<file path="config.mk">
export PLATFORM = asap7
export DESIGN_NAME = board_reset_sequencer
export DESIGN_NICKNAME = d
export VERILOG_FILES = /design/src/rtl/board_reset_sequencer.sv
export SDC_FILE = /design/constraint.sdc
export NUM_CORES = 1
export LEC_CHECK = 0
export BUFFER_PORTS_ARGS = -buffer_cell BUFx4_ASAP7_75t_R
export CAP_MARGIN = 40
export CORE_MARGIN = 1
export CORE_UTILIZATION = 46
export CORNER = BC
export DETAILED_ROUTE_END_ITERATION = 6
export PLACE_DENSITY_LB_ADDON = 0.15
export SLEW_MARGIN = 20
export SYNTH_ARGS = -nofsm -noshare
export SYNTH_HDL_FRONTEND = slang
export SYNTH_SLANG_ARGS = --single-unit
</file>
<file path="constraint.sdc">
# times in ps, capacitances in fF
create_clock -name clk -period 170 [get_ports clk]
set_input_delay 8.5 -clock clk [delete_from_list [all_inputs] [get_ports clk]]
set_output_delay 8.5 -clock clk [all_outputs]
set_load 2 [all_outputs]
</file>
<file path="src/rtl/board_reset_sequencer.sv">
// Board reset front-end: synchronises and debounces reset sources, qualifies PLL lock,
// stretches the reset and releases staged active-low resets, reporting cause and event count.
module board_reset_sequencer #(
    parameter int unsigned              NUM_SOURCES        = 2,
    parameter logic [NUM_SOURCES-1:0]   SRC_ACTIVE_LOW     = NUM_SOURCES'(2'b01),
    parameter int unsigned              DEBOUNCE_CYCLES    = 16,
    parameter int unsigned              LOCK_SETTLE_CYCLES = 32,
    parameter int unsigned              STRETCH_CYCLES     = 64,
    parameter int unsigned              NUM_STAGES         = 2,
    parameter int unsigned              STAGE_GAP          = 8
) (
    input  logic                   clk,
    input  logic                   reset,
    input  logic [NUM_SOURCES-1:0] src_in,
    input  logic                   pll_locked,
    output logic [NUM_STAGES-1:0]  rst_n_out,
    output logic                   all_released,
    output logic [7:0]             reset_count,
    output logic [NUM_SOURCES:0]   last_cause
);

    localparam int unsigned DEB_W   = $clog2(DEBOUNCE_CYCLES + 1);
    localparam int unsigned LOCK_W  = $clog2(LOCK_SETTLE_CYCLES + 1);
    localparam int unsigned SEQ_MAX = (STRETCH_CYCLES > STAGE_GAP) ? STRETCH_CYCLES : STAGE_GAP;
    localparam int unsigned SEQ_W   = $clog2(SEQ_MAX + 1);
    localparam int unsigned K_W     = (NUM_STAGES > 1) ? $clog2(NUM_STAGES) : 1;

    localparam logic [1:0] ST_ASSERT  = 2'd0;
    localparam logic [1:0] ST_STRETCH = 2'd1;
    localparam logic [1:0] ST_RELEASE = 2'd2;
    localparam logic [1:0] ST_RUN     = 2'd3;

    logic [NUM_SOURCES-1:0] src_meta, src_sync;
    logic                   lock_meta, lock_sync;
    logic [NUM_SOURCES-1:0] deb_q, deb_d, act;
    logic [DEB_W-1:0]       deb_cnt_q [NUM_SOURCES];
    logic [DEB_W-1:0]       deb_cnt_d [NUM_SOURCES];
    logic [LOCK_W-1:0]      lock_cnt_q, lock_cnt_d;
    logic                   lock_ok_q, lock_ok_d;
    logic                   req;

    logic [1:0]             state_q, state_d;
    logic [SEQ_W-1:0]       seq_cnt_q, seq_cnt_d;
    logic [K_W-1:0]         stage_q, stage_d;
    logic [NUM_STAGES-1:0]  rst_n_d;
    logic                   all_released_d;
    logic [7:0]             reset_count_d;
    logic [NUM_SOURCES:0]   last_cause_d;
    logic                   event_c;

    // All state, including registered outputs
    always_ff @(posedge clk) begin
        if (reset) begin
            src_meta     <= SRC_ACTIVE_LOW;
            src_sync     <= SRC_ACTIVE_LOW;
            lock_meta    <= 1'b0;
            lock_sync    <= 1'b0;
            deb_q        <= '1;
            for (int i = 0; i < int'(NUM_SOURCES); i++) deb_cnt_q[i] <= '0;
            lock_cnt_q   <= '0;
            lock_ok_q    <= 1'b0;
            state_q      <= ST_ASSERT;
            seq_cnt_q    <= '0;
            stage_q      <= '0;
            rst_n_out    <= '0;
            all_released <= 1'b0;
            reset_count  <= 8'd0;
            last_cause   <= '0;
        end else begin
            src_meta     <= src_in;
            src_sync     <= src_meta;
            lock_meta    <= pll_locked;
            lock_sync    <= lock_meta;
            deb_q        <= deb_d;
            for (int i = 0; i < int'(NUM_SOURCES); i++) deb_cnt_q[i] <= deb_cnt_d[i];
            lock_cnt_q   <= lock_cnt_d;
            lock_ok_q    <= lock_ok_d;
            state_q      <= state_d;
            seq_cnt_q    <= seq_cnt_d;
            stage_q      <= stage_d;
            rst_n_out    <= rst_n_d;
            all_released <= all_released_d;
            reset_count  <= reset_count_d;
            last_cause   <= last_cause_d;
        end
    end

    // Per-source debounce: flip only after DEBOUNCE_CYCLES consecutive disagreeing samples
    always_comb begin
        act   = src_sync ^ SRC_ACTIVE_LOW;
        deb_d = deb_q;
        for (int i = 0; i < int'(NUM_SOURCES); i++) begin
            deb_cnt_d[i] = '0;
            if (act[i] != deb_q[i]) begin
                if (deb_cnt_q[i] == DEB_W'(DEBOUNCE_CYCLES - 1)) begin
                    deb_d[i] = act[i];
                end else begin
                    deb_cnt_d[i] = deb_cnt_q[i] + DEB_W'(1);
                end
            end
        end
    end

    // Lock qualification: slow to accept, instant to drop
    always_comb begin
        lock_cnt_d = '0;
        lock_ok_d  = 1'b0;
        if (lock_sync) begin
            lock_cnt_d = lock_cnt_q;
            lock_ok_d  = lock_ok_q;
            if (!lock_ok_q) begin
                if (lock_cnt_q == LOCK_W'(LOCK_SETTLE_CYCLES)) begin
                    lock_ok_d  = 1'b1;
                    lock_cnt_d = '0;
                end else begin
                    lock_cnt_d = lock_cnt_q + LOCK_W'(1);
                end
            end
        end
    end

    // A low synced lock requests reset in the same cycle that lock_ok is being cleared
    assign req = (|deb_q) | ~(lock_ok_q & lock_sync);

    // Sequencer next state and registered outputs
    always_comb begin
        state_d   = state_q;
        seq_cnt_d = seq_cnt_q;
        stage_d   = stage_q;
        rst_n_d   = rst_n_out;
        event_c   = 1'b0;

        case (state_q)
            ST_ASSERT: begin
                rst_n_d   = '0;
                seq_cnt_d = '0;
                stage_d   = '0;
                if (!req) state_d = ST_STRETCH;
            end
            ST_STRETCH: begin
                if (seq_cnt_q == SEQ_W'(STRETCH_CYCLES - 1)) begin
                    seq_cnt_d  = '0;
                    stage_d    = '0;
                    rst_n_d[0] = 1'b1;
                    state_d    = (NUM_STAGES == 1) ? ST_RUN : ST_RELEASE;
                end else begin
                    seq_cnt_d = seq_cnt_q + SEQ_W'(1);
                end
            end
            ST_RELEASE: begin
                if (seq_cnt_q == SEQ_W'(STAGE_GAP - 1)) begin
                    seq_cnt_d = '0;
                    stage_d   = stage_q + K_W'(1);
                    for (int unsigned i = 1; i < NUM_STAGES; i++) begin
                        if (i == 32'(stage_q) + 32'd1) rst_n_d[i] = 1'b1;
                    end
                    if (32'(stage_q) + 32'd2 == NUM_STAGES) state_d = ST_RUN;
                end else begin
                    seq_cnt_d = seq_cnt_q + SEQ_W'(1);
                end
            end
            ST_RUN: begin
                rst_n_d = '1;
            end
            default: begin
                state_d = ST_ASSERT;
                rst_n_d = '0;
            end
        endcase

        // Any re-request restarts the whole sequence
        if (req && state_q != ST_ASSERT) begin
            state_d   = ST_ASSERT;
            seq_cnt_d = '0;
            stage_d   = '0;
            rst_n_d   = '0;
            event_c   = 1'b1;
        end

        all_released_d = (state_d == ST_RUN);
        reset_count_d  = reset_count;
        last_cause_d   = last_cause;
        if (event_c) begin
            if (reset_count != 8'hFF) reset_count_d = reset_count + 8'd1;
            last_cause_d = {~lock_ok_d, deb_d};
        end
    end

endmodule

</file>
# Yosys cells after proc, flatten, opt, wreduce, memory -nomap -nowiden
# Memories as Yosys holds them, arrays and structs flattened.
# Index checks and enable logic that the tools add are counted.
# totals
romBits	0
latchBits	0
ramBits	10
reg_bits	39
mem_count	1
wordCells	97
# op_classes
n_eq_ne	17
order_cmp	0
reduce_logical	13
bitwise_logic	8
div	0
add_sub_neg	8
multipliers	0
muxes	35
n_shift	0
# memory_table
memory	depth	width	read_ports	rd_ports_with_merged_regs	write_ports	line	source
deb_cnt_q	2	5	2	0	2	36	logic [DEB_W-1:0] deb_cnt_q [NUM_SOURCES];
# op_table
op	n
5-bit 2-to-1 mux	6
7-bit one-hot mux with 3 select lines	1
1-bit 2-to-1 mux	16
7-bit 2-to-1 mux	2
5-bit by 1-bit adder with 5-bit output (second input constant)	2
5-bit by 4-bit equality test with 1-bit output (second input constant)	2
2-bit 2-to-1 mux	5
1-bit one-hot mux with 3 select lines	3
3-bit nonzero test	3
8-bit by 1-bit adder with 8-bit output (second input constant)	1
8-bit != test (second input constant)	1
7-bit by 1-bit adder with 7-bit output (second input constant)	1
7-bit by 3-bit equality test with 1-bit output (second input constant)	1
7-bit by 6-bit equality test with 1-bit output (second input constant)	1
6-bit by 1-bit adder with 6-bit output (second input constant)	1
2-bit equality test (second input constant)	3
6-bit equality test (second input constant)	1
6-bit 2-to-1 mux	1
2-bit != test (second input constant)	3
2-bit one-hot mux with 3 select lines	1
3-bit AND reduction	2
2-bit OR reduction	3
1-bit NOT	4
2-bit AND reduction	2
12 further kinds	15

# Logic depth before layout (Yosys ltp)
# logic_depth
ltp_word	7
depth_mapped	6
ltp_nobuf	5

# Worst setup path before layout
# OpenSTA, ideal clock, no wires.
# synth_timing
path_type	reg-to-reg
start	register reset_count[4]
end	register reset_count[2]
t_arrival_ps	167.2
path_slack_ps	-12.1
path_stages_with_launch	6
cell_sequence	DFFHQNx1 OR5x1 OR4x1 AND5x1 XNOR2x1 AND2x4
# synth_between
elab_chain_len	2
# synth_rtl
element	line	source
start: declaration	18	output logic [7:0] reset_count,
start signal: assignment	83	reset_count <= reset_count_d;
8-bit != test	184	if (reset_count != 8'hFF) reset_count_d = reset_count + 8'd1;
2-bit AND reduction (no source line)	--	
# No other way between the ends.
# A chain may end at the register's enable or synchronous reset.

# Worst setup path after layout
# layout_timing
start	register reset_count[0]
end	register reset_count[5]
# layout_between
elab_chain_len	2
word_cells_on_any_way	3
cone_classes	add/sub (1); eq/ne (1); reduce/logical (1)
# layout_rtl
element
parallel branches: the longest is 2 deep, another holds 8-bit by 1-bit adder with 8-bit output
# Several ways; the timed one is not identified.

==> results summary <==
The run finished with clean final reports. The number of design-rule violations left by the first detailed-router iteration came out at 49. The number of placement rows came out at 30. The count of vias placed by the detailed router is 2072. The via count of the first global-routing pass came out at 1991.

The critical path is of the flop to flop type. The static leakage is 0.0280 uW. The setup-violating endpoint count in the final report came out at 0. The final hold violation count was 0. The library cell contributing the largest single delay on the critical path is DFFHQNx1.

The wire length of the first global-routing pass came out at 840 um. The total placed instance area is 37.8 um2. The total nets after synthesis came out at 241. At the pin with the least slew margin, the transition time is 41.6 ps. The number of nets in the finished design came out at 304. Entering global routing, the biggest net connects 18 pins. The endpoint identified for the worst register-to-register timing path is reset_count[5]. The clock slew seen by the registers of the worst setup and hold paths is 36 ps. The mean post-synth cell area came out at 0.134 um2. STA puts the critical path data required time at 209 ps. The number of H-tree branching levels came out at 2.

Broken down by cell family, the worst path's largest delay share belongs to simple AND/OR/NAND/NOR gates. CTS placed an instance of BUFx2 at the clock tree root. The die footprint is 106 um2. The worst endpoint data arrival time is 205 ps. The number of different library cells in the post-synthesis netlist is 32.

The area of all sequential standard cells is 14.3 um2. The count of filler cells inserted in the layout is 353. The count of pins over their slew limit came to 0. The growth of design area from synthesis to finish came out at 26.0%.

Counting the buffers created by CTS gives 5. The cell count after synthesis came out at 236. The width of the chip came out at 10.3 um. In this run the tightest slew margin relative to its limit is 0.870.

The total area of multi-input combinational cells came out at 15.7 um2. The worst hold path belongs to the class input pin to flop. The total wire length after detailed routing came out at 489 um.

The peak per-stage delay on the critical path came out at 44 ps. The critical path starts at reset_count[0]. Setup repair after global routing could not meet its margin everywhere. Synthesis inferred 49 register bits. Clock latency on the worst-skew pair, taken at its later pin, is 43 ps. The detailed-route DRC error count came out at 0. For this configuration, the core starts out at a cell density of 0.473. After synthesis the cells add up to 31.7 um2. The area share of the largest cell type after synthesis came out at 0.451. Summing all non-filler instances in the final layout gives an area of 39.9 um2. The number of nets with antenna violations after detailed routing is 0. The clock passes through at most 2 buffers. The final-layout setup total negative slack is 0 ps. The clock net in this run drives a total of 49 sinks. The Yosys warning count came out at 1. The diode insertion count for antenna repair came out at 0.

The worst IR drop on VDD is 4.87 mV. Ranked by total cell area, the synthesized netlist is headed by DFFHQNx1, AND3x1, INVx1. The global-route total usage across every layer came out at 0.0592. STA classifies the critical path startpoint as a flop. The depth of the worst register-to-register path is 5. For this run, the share of the core covered by cells in the final layout is 0.596. The routability-driven placement congestion ratio is 0.561.

The worst clock skew on the final layout is 4.73 ps. The floorplan step set the die height to 10.3 um. The first detailed-routing pass took 2 iterations. The count of input and output buffers is 18. After layout, the minimum clock period comes to 167 ps.

The largest total area in the synthesized netlist belongs to DFFHQNx1. The top fanout value on the critical path came out at 4. Pin placement for this block handled 19 I/O pins. The maximum clock frequency is 6000 MHz. The number of violations of the max-capacitance limit came out at 0. The average vias per placed instance came out at 5.76. TritonCTS built the clock tree. The sequential area share after synthesis is 0.451. The final routed wire length divided by cell count came out at 1.36 um.

The slack of the worst reg-to-reg path came out at 3 ps. In the final layout, the share of cells above drive strength 1 is 0.417. The most critical setup path has its endpoint at reset_count[5]. The sum of buffers and inverters on the critical path came out at 1. Global routing finished with a remaining overflow of 0. The startpoint identified for the worst register-to-register timing path is reset_count[0]. The endpoint kind of the worst setup timing path is a flop. The core area came out at 66.9 um2. Of the available clock period, the critical path in the final layout requires 0.980. The signal on the critical path passes through OR5x1 -> OR4x1 -> AND4x2 -> AO221x1 -> INVx1. The logic depth of the worst setup path including buffers is 5.

The areal power density over the cells is 17800 nW/um2. The half-perimeter wire length after placement is 368 um.
## logic make-up after synthesis
group,share of synthesized area
flip-flops,0.451
buffers and inverters,0.0631
adder cells (fa/ha/maj),0.00829
AND/OR/NAND/NOR,0.316
AO/OA/AOI/OAI,0.0985
XOR/XNOR,0.0631
## what timing repair did
item | in CTS | in global routing
pin swaps | 8 | 7
hold buffers | 9 | 2
setup buffers | 1 | 3
resized for setup | 1 | 2
gates cloned | 0 | 0
endpoints found under the setup margin | 7 | 13
endpoints found under the hold margin | 14 | 2
## metal layers
metal | routed length (um) | GRT usage
M2 | 218 | 0.139
M3 | 233 | 0.113
M4 | 31 | 0.0232
M5 | 6 | 0.0125
M6 | 0 | 0
M7 | 0 | 0
## layout make-up
class,instances,share of cell area
clock inverter,3,0.0132
timing repair buffer,63,0.145
tap,60,0.0438
clock buffer,5,0.00913
multi-input combinational,147,0.393
inverter,33,0.0373
sequential,49,0.358
## tightest hold or removal path, cell delays in order
cell and delay (ps):
BUFx2 10, BUFx4 20, AO221x1 15, INVx1 5
## cell usage in the layout (no fill, tap or decap), types with 6 or more instances in the layout
cell type and instances:
OAI21x1 6, AO21x1 6, NAND2x1 9, AND3x1 25, BUFx3 31, OR4x1 6, INVx1 31, AND2x2 13
OA21x2 7, OR3x1 13, OR2x2 8, BUFx2 16, DFFHQNx1 48, BUFx4 18, NOR2x1 9, AND4x1 7
## report_power, final
part / internal [uW] / switching (uW) / total (uW) / leakage, uW
Clock: 58.0 / 159 / 217 / 0.000464
Combinational: 27.1 / 20.0 / 47.1 / 0.0196
Sequential: 440 / 4.40 / 444 / 0.00795
## registers in the layout (all words and copies together), names as in the netlist
register      cells
lock_ok_q         1
src_sync          2
stage_q           1
seq_cnt_q         7
rst_n_out         2
last_cause        3
src_meta          2
state_q           2
reset_count       8
all_released      1
lock_cnt_q        6
lock_meta         1
deb_cnt_q        10
deb_q             2
lock_sync         1
## metrics by stage
stage / setup WS (ps) / cells / total power (uW) / hold WS, ps
2_1_floorplan: -4.59 / 236 / 489 / 10.7
3_3_place_gp: -5.85 / 337 / 501 / 28.0
3_5_place_dp: -8.31 / 337 / 502 / 28.2
4_1_cts: -3.35 / 355 / 711 / 1.25
5_1_grt: -2.34 / 360 / 727 / 2.27
6_report: 3.41 / 360 / 709 / 3.06
## cells in the mapped netlist
cell type and number:
XOR2x2 3, AND4x1 7, OAI21x1 6, DFFHQNx1 49
OA21x2 7, NOR3x1 3, INVx3 1, AO221x1 1
NAND2x2 1, NAND2x1 10, OR3x1 13, AO21x2 1
NOR3x2 1, BUFx2 6, AND2x2 13, MAJx2 2
XNOR2x1 5, OR5x1 1, OR3x4 1, AO21x1 6
BUFx3 1, XNOR2x2 4, AND4x2 2, AND3x1 25
NOR2x1 10, AND5x1 1, OR4x1 7, OA211x2 3
AOI21x1 5, INVx1 32, AND2x4 1, OR2x2 8
## how the worst min path moves through the flow
stage | startpoint | to | slack (ps) | cells after the start
3_5_place_dp | pll_locked | lock_meta | 28 | 2
4_1_cts | pll_locked | lock_meta | 1 | 4
6_report | reset | reset_count[5] | 3 | 4
3_3_place_gp | src_in[1] | src_meta[1] | 28 | 2
5_1_grt | reset | reset_count[5] | 2 | 4
2_1_floorplan | pll_locked | lock_meta | 11 | 1
(Power assumes the default switching activity.)
